--- src/rtl/func_sqrt_cbrt_if.sv ---
// Operand/request and status/result bundle for the sqrt(a + cbrt(b)) unit.
interface func_sqrt_cbrt_if;
  logic [7:0] a_bi;
  logic [7:0] b_bi;
  logic       start_i;
  logic [1:0] busy_o;
  logic [4:0] y_bo;

  modport master (
    output a_bi,
    output b_bi,
    output start_i,
    input  busy_o,
    input  y_bo
  );

  modport slave (
    input  a_bi,
    input  b_bi,
    input  start_i,
    output busy_o,
    output y_bo
  );
endinterface

--- src/rtl/func_sqrt_cbrt.sv ---
// Iterative unit computing y = floor(sqrt(a + floor(cbrt(b)))).
// It runs 3 cube-root steps, then 5 restoring square-root steps. There is no divider.
module func_sqrt_cbrt (
  input  logic            clk_i,
  input  logic            rst_i,
  func_sqrt_cbrt_if.slave bus
);

  typedef enum logic [1:0] {
    IDLE = 2'b00,
    CBRT = 2'b01,
    SQRT = 2'b10
  } state_e;

  state_e     state_q, state_d;
  logic [7:0] a_q, a_d;
  logic [8:0] x_q, x_d;
  logic [2:0] yc_q, yc_d;
  logic [2:0] s_q, s_d;
  logic [8:0] v_q, v_d;
  logic [8:0] r_q, r_d;
  logic [8:0] m_q, m_d;
  logic [4:0] y_q, y_d;

  logic [3:0]  yc2;
  logic [3:0]  yc_new;
  logic [13:0] t_base;
  logic [13:0] t;
  logic [8:0]  sq_b;
  logic [8:0]  r_nx;

  always_comb begin
    state_d = state_q;
    a_d     = a_q;
    x_d     = x_q;
    yc_d    = yc_q;
    s_d     = s_q;
    v_d     = v_q;
    r_d     = r_q;
    m_d     = m_q;
    y_d     = y_q;

    // Trial subtrahend (3*yc*(yc+1)+1) << s. It is kept wide enough that the s=6 shift cannot wrap.
    yc2    = {yc_q, 1'b0};
    t_base = 14'd3 * {10'd0, yc2} * ({10'd0, yc2} + 14'd1) + 14'd1;
    t      = t_base << s_q;
    yc_new = yc2;
    sq_b   = r_q | m_q;
    r_nx   = r_q >> 1;

    case (state_q)
      IDLE: begin
        if (bus.start_i) begin
          a_d     = bus.a_bi;
          x_d     = {1'b0, bus.b_bi};
          yc_d    = 3'd0;
          s_d     = 3'd6;
          state_d = CBRT;
        end
      end
      CBRT: begin
        if ({5'd0, x_q} >= t) begin
          x_d    = x_q - t[8:0];
          yc_new = yc2 + 4'd1;
        end
        yc_d = yc_new[2:0];
        if (s_q == 3'd0) begin
          v_d     = {1'b0, a_q} + {5'd0, yc_new};
          r_d     = 9'd0;
          m_d     = 9'd256;
          s_d     = 3'd0;
          state_d = SQRT;
        end else begin
          s_d = s_q - 3'd3;
        end
      end
      SQRT: begin
        if (v_q >= sq_b) begin
          v_d  = v_q - sq_b;
          r_nx = (r_q >> 1) | m_q;
        end
        r_d = r_nx;
        m_d = m_q >> 2;
        if (m_q == 9'd1) begin
          y_d     = r_nx[4:0];
          state_d = IDLE;
        end
      end
      default: state_d = IDLE;
    endcase
  end

  always_ff @(posedge clk_i or negedge rst_i) begin
    if (!rst_i) begin
      state_q <= IDLE;
      a_q     <= '0;
      x_q     <= '0;
      yc_q    <= '0;
      s_q     <= '0;
      v_q     <= '0;
      r_q     <= '0;
      m_q     <= '0;
      y_q     <= '0;
    end else begin
      state_q <= state_d;
      a_q     <= a_d;
      x_q     <= x_d;
      yc_q    <= yc_d;
      s_q     <= s_d;
      v_q     <= v_d;
      r_q     <= r_d;
      m_q     <= m_d;
      y_q     <= y_d;
    end
  end

  assign bus.busy_o = state_q;
  assign bus.y_bo   = y_q;

endmodule

--- src/flat_wrapper.sv ---
// flat-port wrapper written by rule: the top's interface ports become plain ports
module func_sqrt_cbrt_flat 
  (clk_i, rst_i, bus_a_bi, bus_b_bi, bus_start_i, bus_busy_o, bus_y_bo);
  func_sqrt_cbrt_if bus_i ();
  input  logic clk_i;
  input  logic rst_i;
  input wire logic [$bits(bus_i.a_bi)-1:0] bus_a_bi;
  input wire logic [$bits(bus_i.b_bi)-1:0] bus_b_bi;
  input wire logic [$bits(bus_i.start_i)-1:0] bus_start_i;
  output wire logic [$bits(bus_i.busy_o)-1:0] bus_busy_o;
  output wire logic [$bits(bus_i.y_bo)-1:0] bus_y_bo;
  assign bus_i.a_bi = bus_a_bi;
  assign bus_i.b_bi = bus_b_bi;
  assign bus_i.start_i = bus_start_i;
  assign bus_busy_o = bus_i.busy_o;
  assign bus_y_bo = bus_i.y_bo;
  func_sqrt_cbrt u_core (.clk_i(clk_i), .rst_i(rst_i), .bus(bus_i));
endmodule
--- config.mk ---
export PLATFORM = asap7
export DESIGN_NAME = func_sqrt_cbrt_flat
export DESIGN_NICKNAME = d
export VERILOG_FILES = /design/src/rtl/func_sqrt_cbrt_if.sv /design/src/rtl/func_sqrt_cbrt.sv /design/src/flat_wrapper.sv
export SDC_FILE = /design/constraint.sdc
export NUM_CORES = 1
export LEC_CHECK = 0
export BUFFER_PORTS_ARGS = -buffer_cell BUFx4_ASAP7_75t_R
export CAP_MARGIN = 20
export CELL_PAD_IN_SITES_DETAIL_PLACEMENT = 1
export CELL_PAD_IN_SITES_GLOBAL_PLACEMENT = 1
export CORE_UTILIZATION = 46
export CORNER = BC
export CTS_BUF_LIST = BUFx4_ASAP7_75t_R BUFx8_ASAP7_75t_R
export DETAILED_ROUTE_END_ITERATION = 12
export GPL_TIMING_DRIVEN = 0
export MAX_ROUTING_LAYER = M5
export PLACE_DENSITY_LB_ADDON = 0.1
export SYNTH_ARGS = -nofsm -noshare
export SYNTH_HDL_FRONTEND = slang
export SYNTH_SLANG_ARGS = --single-unit
--- constraint.sdc ---
# times in ps, capacitances in fF
create_clock -name clk_i -period 380 [get_ports clk_i]
set_input_delay 76 -clock clk_i [delete_from_list [all_inputs] [get_ports clk_i]]
set_output_delay 76 -clock clk_i [all_outputs]
set_load 1 [all_outputs]
# --- After elaboration in Yosys (flattened, before gate mapping) ---
# Cells that the tools add are included.
word_totals:
  inputBits: 19
  ff_bits: 57
  output_inout_bits: 7
  word_cells: 64
op_classes:
  n_mul: 2
  n_shift: 1
  n_bitwise: 2
  n_reduce_logical: 11
  n_eq_ne: 8
  muxes: 22
  addsub: 7
  n_lt_le_gt_ge: 2
ops:
  columns: ["op", "count"]
  rows:
  - ["one-hot mux 9 bit (2 select lines)", 4]
  - ["2-to-1 mux 9 bit", 7]
  - ["subtractor 9 bit", 2]
  - ["adder 14 x 1 -> 14 bit (second input constant)", 1]
  - [">= comparator 9 x 14 -> 1 bit", 1]
  - ["multiplier 5 x 14 -> 13 bit", 1]
  - ["left shift 14 x 3 -> 14 bit", 1]
  - ["one-hot mux 3 bit (2 select lines)", 2]
  - ["adder 8 x 4 -> 9 bit", 1]
  - ["== test 9 x 1 -> 1 bit (second input constant)", 1]
  - [">= comparator 9 bit", 1]
  - ["2-to-1 mux 3 bit", 3]
  - ["bitwise OR 8 x 9 -> 9 bit", 1]
  - ["bitwise OR 9 bit", 1]
  - ["AND reduction 3 bit", 3]
  - ["2-to-1 mux 4 bit", 2]
  - ["!= test 2 x 1 -> 1 bit (second input constant)", 4]
  - ["AND reduction 2 bit", 4]
  - ["2-to-1 mux 2 bit", 3]
  - ["one-hot mux 2 bit (3 select lines)", 1]
  - ["adder 4 x 1 -> 5 bit (second input constant)", 1]
  - ["multiplier 2 x 3 -> 5 bit (first input constant)", 1]
  - ["adder 4 x 1 -> 4 bit (second input constant)", 1]
  - ["nonzero test 2 bit", 2]
  - ["6 further kinds", 6]

# --- Longest topological paths before layout ---
# Gate-level depths: netlist (run 1).
depth:
  depth_word: 10
  ltp_mapped: 18

# --- Worst setup path after synthesis (run 1) ---
# No wires, ideal clock.
synth_timing:
  kind: "register to register"
  startpoint: "reg u_core.m_q[0]"
  endpoint: "reg u_core.v_q[4]"
  slack_ps: -17.9
  n_path_buf: 1
  required_time_ps: 365.2
  t_arrival_ps: 383.0
  period_less_slack_ps: 397.9
  setup_time_ps: 14.8
  stages_incl_launch_ff: 19
  cell_sequence: "DFFASRHQNx1 NAND2x1 NAND2x1 FAx1 FAx1 INVx1 MAJx2 MAJx2 FAx1 FAx1 INVx1 FAx1 OA21x2 MAJx2 OA21x2 BUFx2 AO21x1 NAND2x1 OA211x2"
synth_between:
  elab_chain_len: 4
  elab_cells_between_ends: 7
synth_rtl:
  columns: ["item", "line", "source"]
  rows:
  - ["start, declared", "func_sqrt_cbrt.sv:22", "logic [8:0] m_q, m_d;"]
  - ["start signal, assigned", "func_sqrt_cbrt.sv:112", "m_q <= m_d;"]
  - ["bitwise OR 9 bit *", "func_sqrt_cbrt.sv:48", "sq_b = r_q | m_q;"]
  - ["subtractor 9 bit or >= comparator 9 bit (tied branches)", "func_sqrt_cbrt.sv:79, func_sqrt_cbrt.sv:78", null]
  - ["2-to-1 mux 9 bit or != test 2 x 1 -> 1 bit (tied branches)", null, null]
  - ["one-hot mux 9 bit (2 select lines) or AND reduction 3 bit (tied branches)", null, null]
  - ["end signal, assigned", "func_sqrt_cbrt.sv:110", "v_q <= v_d;"]
  - ["end, declared", "func_sqrt_cbrt.sv:20", "logic [8:0] v_q, v_d;"]
# Every way passes the cells marked *; elsewhere a longest branch is shown, timed or not. The select of a mux whose other input is x is not followed.
# A chain may end at the register's enable or synchronous reset.

# --- Final worst setup path (run 1) ---
layout_timing:
  startpoint: "reg u_core.r_q[0]"
  endpoint: "reg u_core.v_q[4]"
layout_between:
  elab_chain_len: 4
  elab_cells_between_ends: 7
layout_rtl:
  columns: ["item", "line", "source"]
  rows:
  - ["start, declared", "func_sqrt_cbrt.sv:21", "logic [8:0] r_q, r_d;"]
  - ["start signal, assigned", "func_sqrt_cbrt.sv:111", "r_q <= r_d;"]
  - ["bitwise OR 9 bit *", "func_sqrt_cbrt.sv:48", null]
  - ["subtractor 9 bit or >= comparator 9 bit (tied branches)", "func_sqrt_cbrt.sv:79, func_sqrt_cbrt.sv:78", null]
  - ["2-to-1 mux 9 bit or != test 2 x 1 -> 1 bit (tied branches)", null, null]
  - ["one-hot mux 9 bit (2 select lines) or AND reduction 3 bit (tied branches)", null, null]
# Marks and branches as above.

==> results.md, run 1 <==
- Seq cells post-synth: 53
- M2 Use GR: 18.87%
- CTS tree: done
- Max VDD drop: 9.209 mV
- Reg clk slew, reported paths: 25 ps
- Syn Inst Count: 422
- Die X: 13.25 um
- DIE AREA: 175.5 um2
- Prevailing post-synth register cell: DFFASRHQNx1
- Drt first pass iters: 4
- Die Ht: 13.25 um
- Outcome: complete, no violations
- Post-Synthesis Cell Area: 58.19 um2
- Clock Root Buffer: BUFx4
- P&R area growth vs syn: 16.36%
- Cell variety after synth: 40
- Gr busiest metal: M3
- Worst r2r path cells: 18
- Final worst slack: 4.397 ps
- M3 usage: 21.29%
- CP startpoint: u_core.r_q[0]
- Power Density: 28960 nW/um2
- Mean Syn Cell Area: 0.1379 um2
- Unrepaired setup endpoints after global routing: yes
- Final Setup Violations: 0
- Flop2flop setup slack: 4 ps
- Synth top area cells: DFFASRHQNx1 (35%), AO21x1 (5.7%), OA21x2 (5.3%)
- Final Hold Vio Count: 0
- CTS buffer count: 5
- Ys Warns: 1
- Detailed placer's ending HPWL: 962 um
- Minimum clock period: 375.6 ps
- Slew HR: 63.27%
- Nets@finish: 546
- Cts hold-fix bufs: 0
- Final Util: 54.72%
- # fillers: 861
- Number of global-route vias before repair: 4096
- Min-Delay Path Class: input pin to async pin
- CTS H-tree lvls: 2
- Share of Yosys cell area claimed by the top area cell type: 34.53%
- Largest net degree at the start of global routing: 54
- Share of cells above drive strength 1: 35.45%
- Initial Util: 47.03%
- Fin crit share: 98.84%
- Async set-reset flop share out of synthesis: 100.0%
- Crit path max fanout: 4
- DR WL/cell: 2.110 um
- Worst Setup End Kind: flip-flop
- # DRC: 0
- Worst skew pair latency: 47 ps
- Fmax: 2662 MHz
- GRT M4 Usage: 1.372%
- Final max-slew violation count: 0
- ANT nets after route: 0
- I/O Pins: 26
- Post-synthesis sequential area ratio: 34.53%
- PortBufs: 25
- GRT Total Usage: 11.78%
- Vias/cell: 6.998
- Clock tree buffer depth: 2
- Max Cap Violations: 0
- Final WL: 1.268 mm
- Static leakage: 38.73 nW
- Reg-to-Reg Start: u_core.r_q[0]
- Cell Rows: 41
- Startpoint Class: flip-flop
- Final clock skew: 4.911 ps
- WP data required: 414 ps
- Least-Margin Pin Slew: 117.5 ps
- Routed via count: 4206
- Grt total ovfl: 0
- Kind of critical path: flip-flop to flip-flop
- First-pass GRT wire length: 2.062 mm
- Worst Path Arrival: 409 ps
- FF-to-FF End: u_core.v_q[4]
- GP Congestion: 0.5602
- Yosys top cell by area: DFFASRHQNx1
- # diodes: 0
- DR iter-0 viols: 79
- CTS Sinks: 53
- Pre-CTS WS: -27.68 ps
- Crit path to: u_core.v_q[4]
- Core Area: 123.7 um2
==> worst max-delay path: stages, from the launching register on <==
cell	delay, ps
DFFASRHQNx1	48
NAND2x1	12
NAND2x1	13
FAx1	20
FAx1	21
INVx1	12
MAJx2	21
MAJx2	21
FAx1	20
FAx1	19
INVx1	15
FAx1	18
OA21x2	19
MAJx2	22
OA21x2	20
BUFx6f	14
AO21x1	17
NAND2x1	8
OA211x2	20
==> routing by layer <==
| metal | wire (um) | vias to the layer above |
|---|---|---|
| M4 | 53 | 32 |
| M6 | 0 | 0 |
| M5 | 26 | 0 |
| M7 | 0 | - |
| M2 | 469 | 2436 |
| M1 | - | 1588 |
| M3 | 719 | 150 |
==> cells in the mapped netlist (3+ instances only) <==
cell type,count
AO21x1,38
XNOR2x2,13
AO221x1,8
NOR2x1,17
MAJx2,10
BUFx6f,4
BUFx3,3
NAND2x1,28
FAx1,9
AOI22x1,3
OR3x1,23
OA211x2,9
OR2x2,9
AO32x1,6
AOI21x1,9
DFFASRHQNx1,53
OA21x2,30
AND3x1,11
XOR2x2,12
OR4x1,6
INVx1,33
AND4x1,3
OAI22x1,11
OAI21x1,19
BUFx2,17
AND2x2,21
==> worst min-delay path by stage <==
stage	slack, ps	endpoint
final	38	u_core.yc_q[1]
after global routing	43	u_core.yc_q[1]
after CTS	43	u_core.x_q[2]
after detailed placement	39	u_core.r_q[0]
after global placement	39	u_core.r_q[0]
after floorplan	38	u_core.r_q[0]
==> per-stage QoR <==
step	instances	area [um2]	TNS [ps]	hold slack, ps	power (mW)
2_1_floorplan	474	60.54	-5.743	37.77	1.663
3_3_place_gp	581	65.48	-46.09	39.27	1.802
3_5_place_dp	581	65.48	-79.72	39.22	1.818
4_1_cts	599	67.45	-0.8179	42.87	1.963
5_1_grt	601	67.71	-59.84	42.74	2.037
6_report	601	67.71	0	38.24	1.961
==> power breakdown <==
group | switching [mW] | internal [mW] | leakage (nW)
Sequential | 0.101 | 0.305 | 5.86
Combinational | 0.682 | 0.756 | 32.2
Clock | 0.0787 | 0.0389 | 0.627
Total | 0.862 | 1.10 | 38.7
==> layout make-up <==
cell class / instances / area [um2] / share of cell area (%)
clock buffer: 5 / 0.5103 / 0.7537
sequential: 53 / 20.09 / 29.67
tap: 82 / 2.391 / 3.531
buffer: 26 / 2.581 / 3.811
inverter: 33 / 1.443 / 2.132
timing repair buffer: 38 / 3.805 / 5.620
multi-input combinational: 308 / 34.04 / 50.28
tie: 53 / 2.318 / 3.424
clock inverter: 3 / 0.5249 / 0.7752
==> placed cells by master, fill, tap and decap left out, types with 3 or more instances in the layout <==
cell,instances
OR4x1,6
AOI22x1,3
INVx1,33
AOI21x1,9
BUFx4,30
BUFx3,14
BUFx6f,7
OR3x1,23
XNOR2x2,13
XOR2x2,12
AO221x1,8
OAI22x1,11
OAI21x1,19
AO32x1,6
FAx1,9
NOR2x1,17
BUFx2,15
AND3x1,10
MAJx2,10
DFFASRHQNx1,53
NAND2x1,28
OA211x2,9
AND4x1,3
OA21x2,30
OR2x2,9
TIEHIx1,53
AO21x1,38
AND2x2,21
==> flip-flops by register name, indices dropped and copies added (netlist names) <==
| signal | flops |
|---|---|
| u_core.m_q | 5 |
| u_core.s_q | 3 |
| u_core.x_q | 9 |
| u_core.a_q | 8 |
| u_core.yc_q | 3 |
| u_core.bus.y_bo | 5 |
| u_core.v_q | 9 |
| u_core.bus.busy_o | 2 |
| u_core.r_q | 9 |
==> kinds of logic after synthesis <==
group	count (synthesis)	synth area share (%)
AOI/OAI and AO/OA	139	26.53
other	1	0.07517
DFF	53	34.53
adders and majority gates	19	5.412
and+or+nand+nor	123	19.04
buffers and inverters	60	6.916
xor gates and xnor gates	27	7.492
==> timing repair <==
| item | in CTS | in global routing |
|---|---|---|
| pin swaps | 7 | 8 |
| endpoints found under the setup margin | 9 | 9 |
| setup buffers | 10 | 3 |
| resized for setup | 0 | 3 |
Power figures use the tool's default switching activity.
==> run 2: changes to the inputs <==
--- a/config.mk
+++ b/config.mk
@@ -9,13 +9,13 @@
 export CAP_MARGIN = 20
 export CELL_PAD_IN_SITES_DETAIL_PLACEMENT = 1
 export CELL_PAD_IN_SITES_GLOBAL_PLACEMENT = 1
+export CORE_MARGIN = 2.5
 export CORE_UTILIZATION = 46
 export CORNER = BC
 export CTS_BUF_LIST = BUFx4_ASAP7_75t_R BUFx8_ASAP7_75t_R
 export DETAILED_ROUTE_END_ITERATION = 12
-export GPL_TIMING_DRIVEN = 0
 export MAX_ROUTING_LAYER = M5
-export PLACE_DENSITY_LB_ADDON = 0.1
+export PLACE_DENSITY_LB_ADDON = 0.12
 export SYNTH_ARGS = -nofsm -noshare
 export SYNTH_HDL_FRONTEND = slang
 export SYNTH_SLANG_ARGS = --single-unit
==> run 2 against run 1 <==
- routed wire length is 3.3% lower
- non-clock buffer count fell by 12
- combinational power down 3%
- setup slack worse by 6.0 ps
- the flow now finishes with violations (setup timing)
- utilization increased by 0.38 points
- global-route usage decreased by 4.5 points
- clock skew fell by 1.1 ps
- critical path depth down 1
- clock power is 4% higher
- first-iteration DRC count is 28% higher
- hold slack better by 3.5 ps
==> results.md, run 2 (synthesized netlist as in run 1, its figures left out) <==
- Fmax: 2621 MHz
- Detailed placer's ending HPWL: 931.4 um
- Final WL: 1.226 mm
- Crit path max fanout: 6
- # fillers: 857
- Nets@finish: 534
- Max Cap Violations: 0
- Worst Path Buf+Inv: 3
- Static leakage: 37.75 nW
- CP peak stage delay: 48 ps
- Share of cells above drive strength 1: 33.73%
- Minimum clock period: 381.6 ps
- Die X: 16.25 um
- Vias/cell: 7.077
- WP data required: 422 ps
- Power share of the combinational group: 72.4%
- Final worst slack: -1.593 ps
- Kind of cell adding the most delay to the critical path: adder cells
- Int Power: 1.078 mW
- GRT Total Usage: 7.295%
- Worst Path Arrival: 424 ps
- Largest net degree at the start of global routing: 54
- First-pass GRT wire length: 1.969 mm
- P&R area growth vs syn: 14.31%
- Placed instance count: 573
- Outcome: finished, violations left
- Startpoint Class: flip-flop
- Clock Root Buffer: BUFx4
- Max VDD drop: 11.97 mV
- Core Area: 120.7 um2
- Cell Rows: 40
- Setup TNS: -1.593 ps
- Switching part of the total: 44.00%
- Min-Delay Path Class: input pin to async pin
- Unrepaired setup endpoints after global routing: yes
- Reg-to-Reg Start: u_core.r_q[0]
- CTS Sinks: 53
- Final Hold Vio Count: 0
- # diodes: 0
- CTS H-tree lvls: 2
- I/O Pins: 26
- Failing checks: setup timing
- Drt first pass iters: 5
- Die Ht: 16.25 um
- DIE AREA: 264.0 um2
- Kind of critical path: flip-flop to flip-flop
- Post-route insts no fill: 587
- GP Congestion: 0.6143
- DR iter-0 viols: 101
- Final clock skew: 3.783 ps
- Reg clk slew, reported paths: 24 ps
- Worst Setup End Kind: flip-flop
- Placed cell area: 64.78 um2
- Worst r2r path cells: 17
- Highest-count cells in the layout ignoring fill and taps: DFFASRHQNx1 (53), TIEHIx1 (53), AO21x1 (38), INVx1 (33)
- CTS buffer count: 5
- FF-to-FF End: u_core.v_q[4]
- CP Cell Sequence: NAND2x1, NAND2x1, FAx1, FAx1, INVx1, MAJx2, MAJx2, FAx1, FAx1, INVx1, FAx1, OA21x2, MAJx2, OA21x2, BUFx6f, OR4x1, OA211x2
- Clock share of power: 6.4%
- CTS tree: done
- Final hold slack: 41.78 ps
- Clock tree buffer depth: 2
- Post-route cell area: 66.51 um2
- Slew HR: 64.92%
- Pre-CTS WS: 1.912 ps
- Fin crit share: 100.4%
- NetSw: 0.8474 mW
- Power Density: 28950 nW/um2
- Flop2flop setup slack: -2 ps
- # DRC: 0
- Number of global-route vias before repair: 3872
- Seq pwr share: 21.3%
- PortBufs: 25
- ANT nets after route: 0
- Top flop regs: u_core.r_q: 9 flops, u_core.v_q: 9 flops, u_core.x_q: 9 flops
- DR WL/cell: 2.089 um
- Final Setup Violations: 1
- Worst skew pair latency: 46 ps
- Routed via count: 4154
- CP max stage cell: DFFASRHQNx1
- Final max-slew violation count: 0
- Grt total ovfl: 0
- Initial Util: 48.20%
- Least-Margin Pin Slew: 112.3 ps
- CP most frequent cell: FAx1
- Cts hold-fix bufs: 0
run 2: worst max path at each step:
stage	from	endpoint	slack, ps	cells past startpoint
after detailed placement	u_core.r_q[0]	u_core.v_q[3]	2	17
after global placement	u_core.r_q[0]	u_core.v_q[3]	9	17
final	u_core.r_q[0]	u_core.v_q[4]	-2	17
after global routing	u_core.r_q[0]	u_core.v_q[4]	-13	17
after floorplan	u_core.m_q[0]	u_core.v_q[4]	-6	18
after CTS	u_core.r_q[0]	u_core.v_q[3]	0.5	17
run 2: cell type report:
class	count	area (um2)	area share [%]
Tap cell	80	2.333	3.507
Multi-Input combinational cell	308	34.03	51.16
Timing Repair Buffer	52	5.205	7.826
Inverter	33	1.443	2.170
Sequential cell	53	20.09	30.21
Clock inverter	2	0.4082	0.6138
Clock buffer	6	0.6853	1.030
Tie cell	53	2.318	3.485
run 2: timing repair:
item,in CTS,in global routing
resized for setup,0,4
endpoints found under the setup margin,1,5
pin swaps,0,9
setup buffers,1,5
run 2: layer usage:
metal  GRT usage (%)  share of wire [%]  routed length, um  up-vias
M5            0.8554                1.1                 13        0
M7                 -                  0                  0        -
M2             14.07                 44                539     2398
M3             10.52                 46                569      180
M1                 -                  -                  -     1564
M4             1.711                8.5                104       12
M6                 -                  0                  0        0
run 2: power by group through the flow:
| stage | registers (mW) | clock network [mW] | logic (mW) |
|---|---|---|---|
| 2_1_floorplan | 0.398 | 0 | 1.26 |
| 3_3_place_gp | 0.413 | 0 | 1.36 |
| 3_5_place_dp | 0.415 | 0 | 1.37 |
| 4_1_cts | 0.409 | 0.124 | 1.38 |
| 5_1_grt | 0.417 | 0.129 | 1.45 |
| 6_report | 0.410 | 0.123 | 1.39 |
run 2: per-stage QoR:
| step | power, mW | utilization (%) |
|---|---|---|
| floorplan | 1.663 | - |
| CTS | 1.911 | 54.64 |
| global placement | 1.771 | 53.66 |
| finish | 1.926 | 55.10 |
| detailed placement | 1.788 | 53.66 |
| global route | 2.000 | 55.10 |
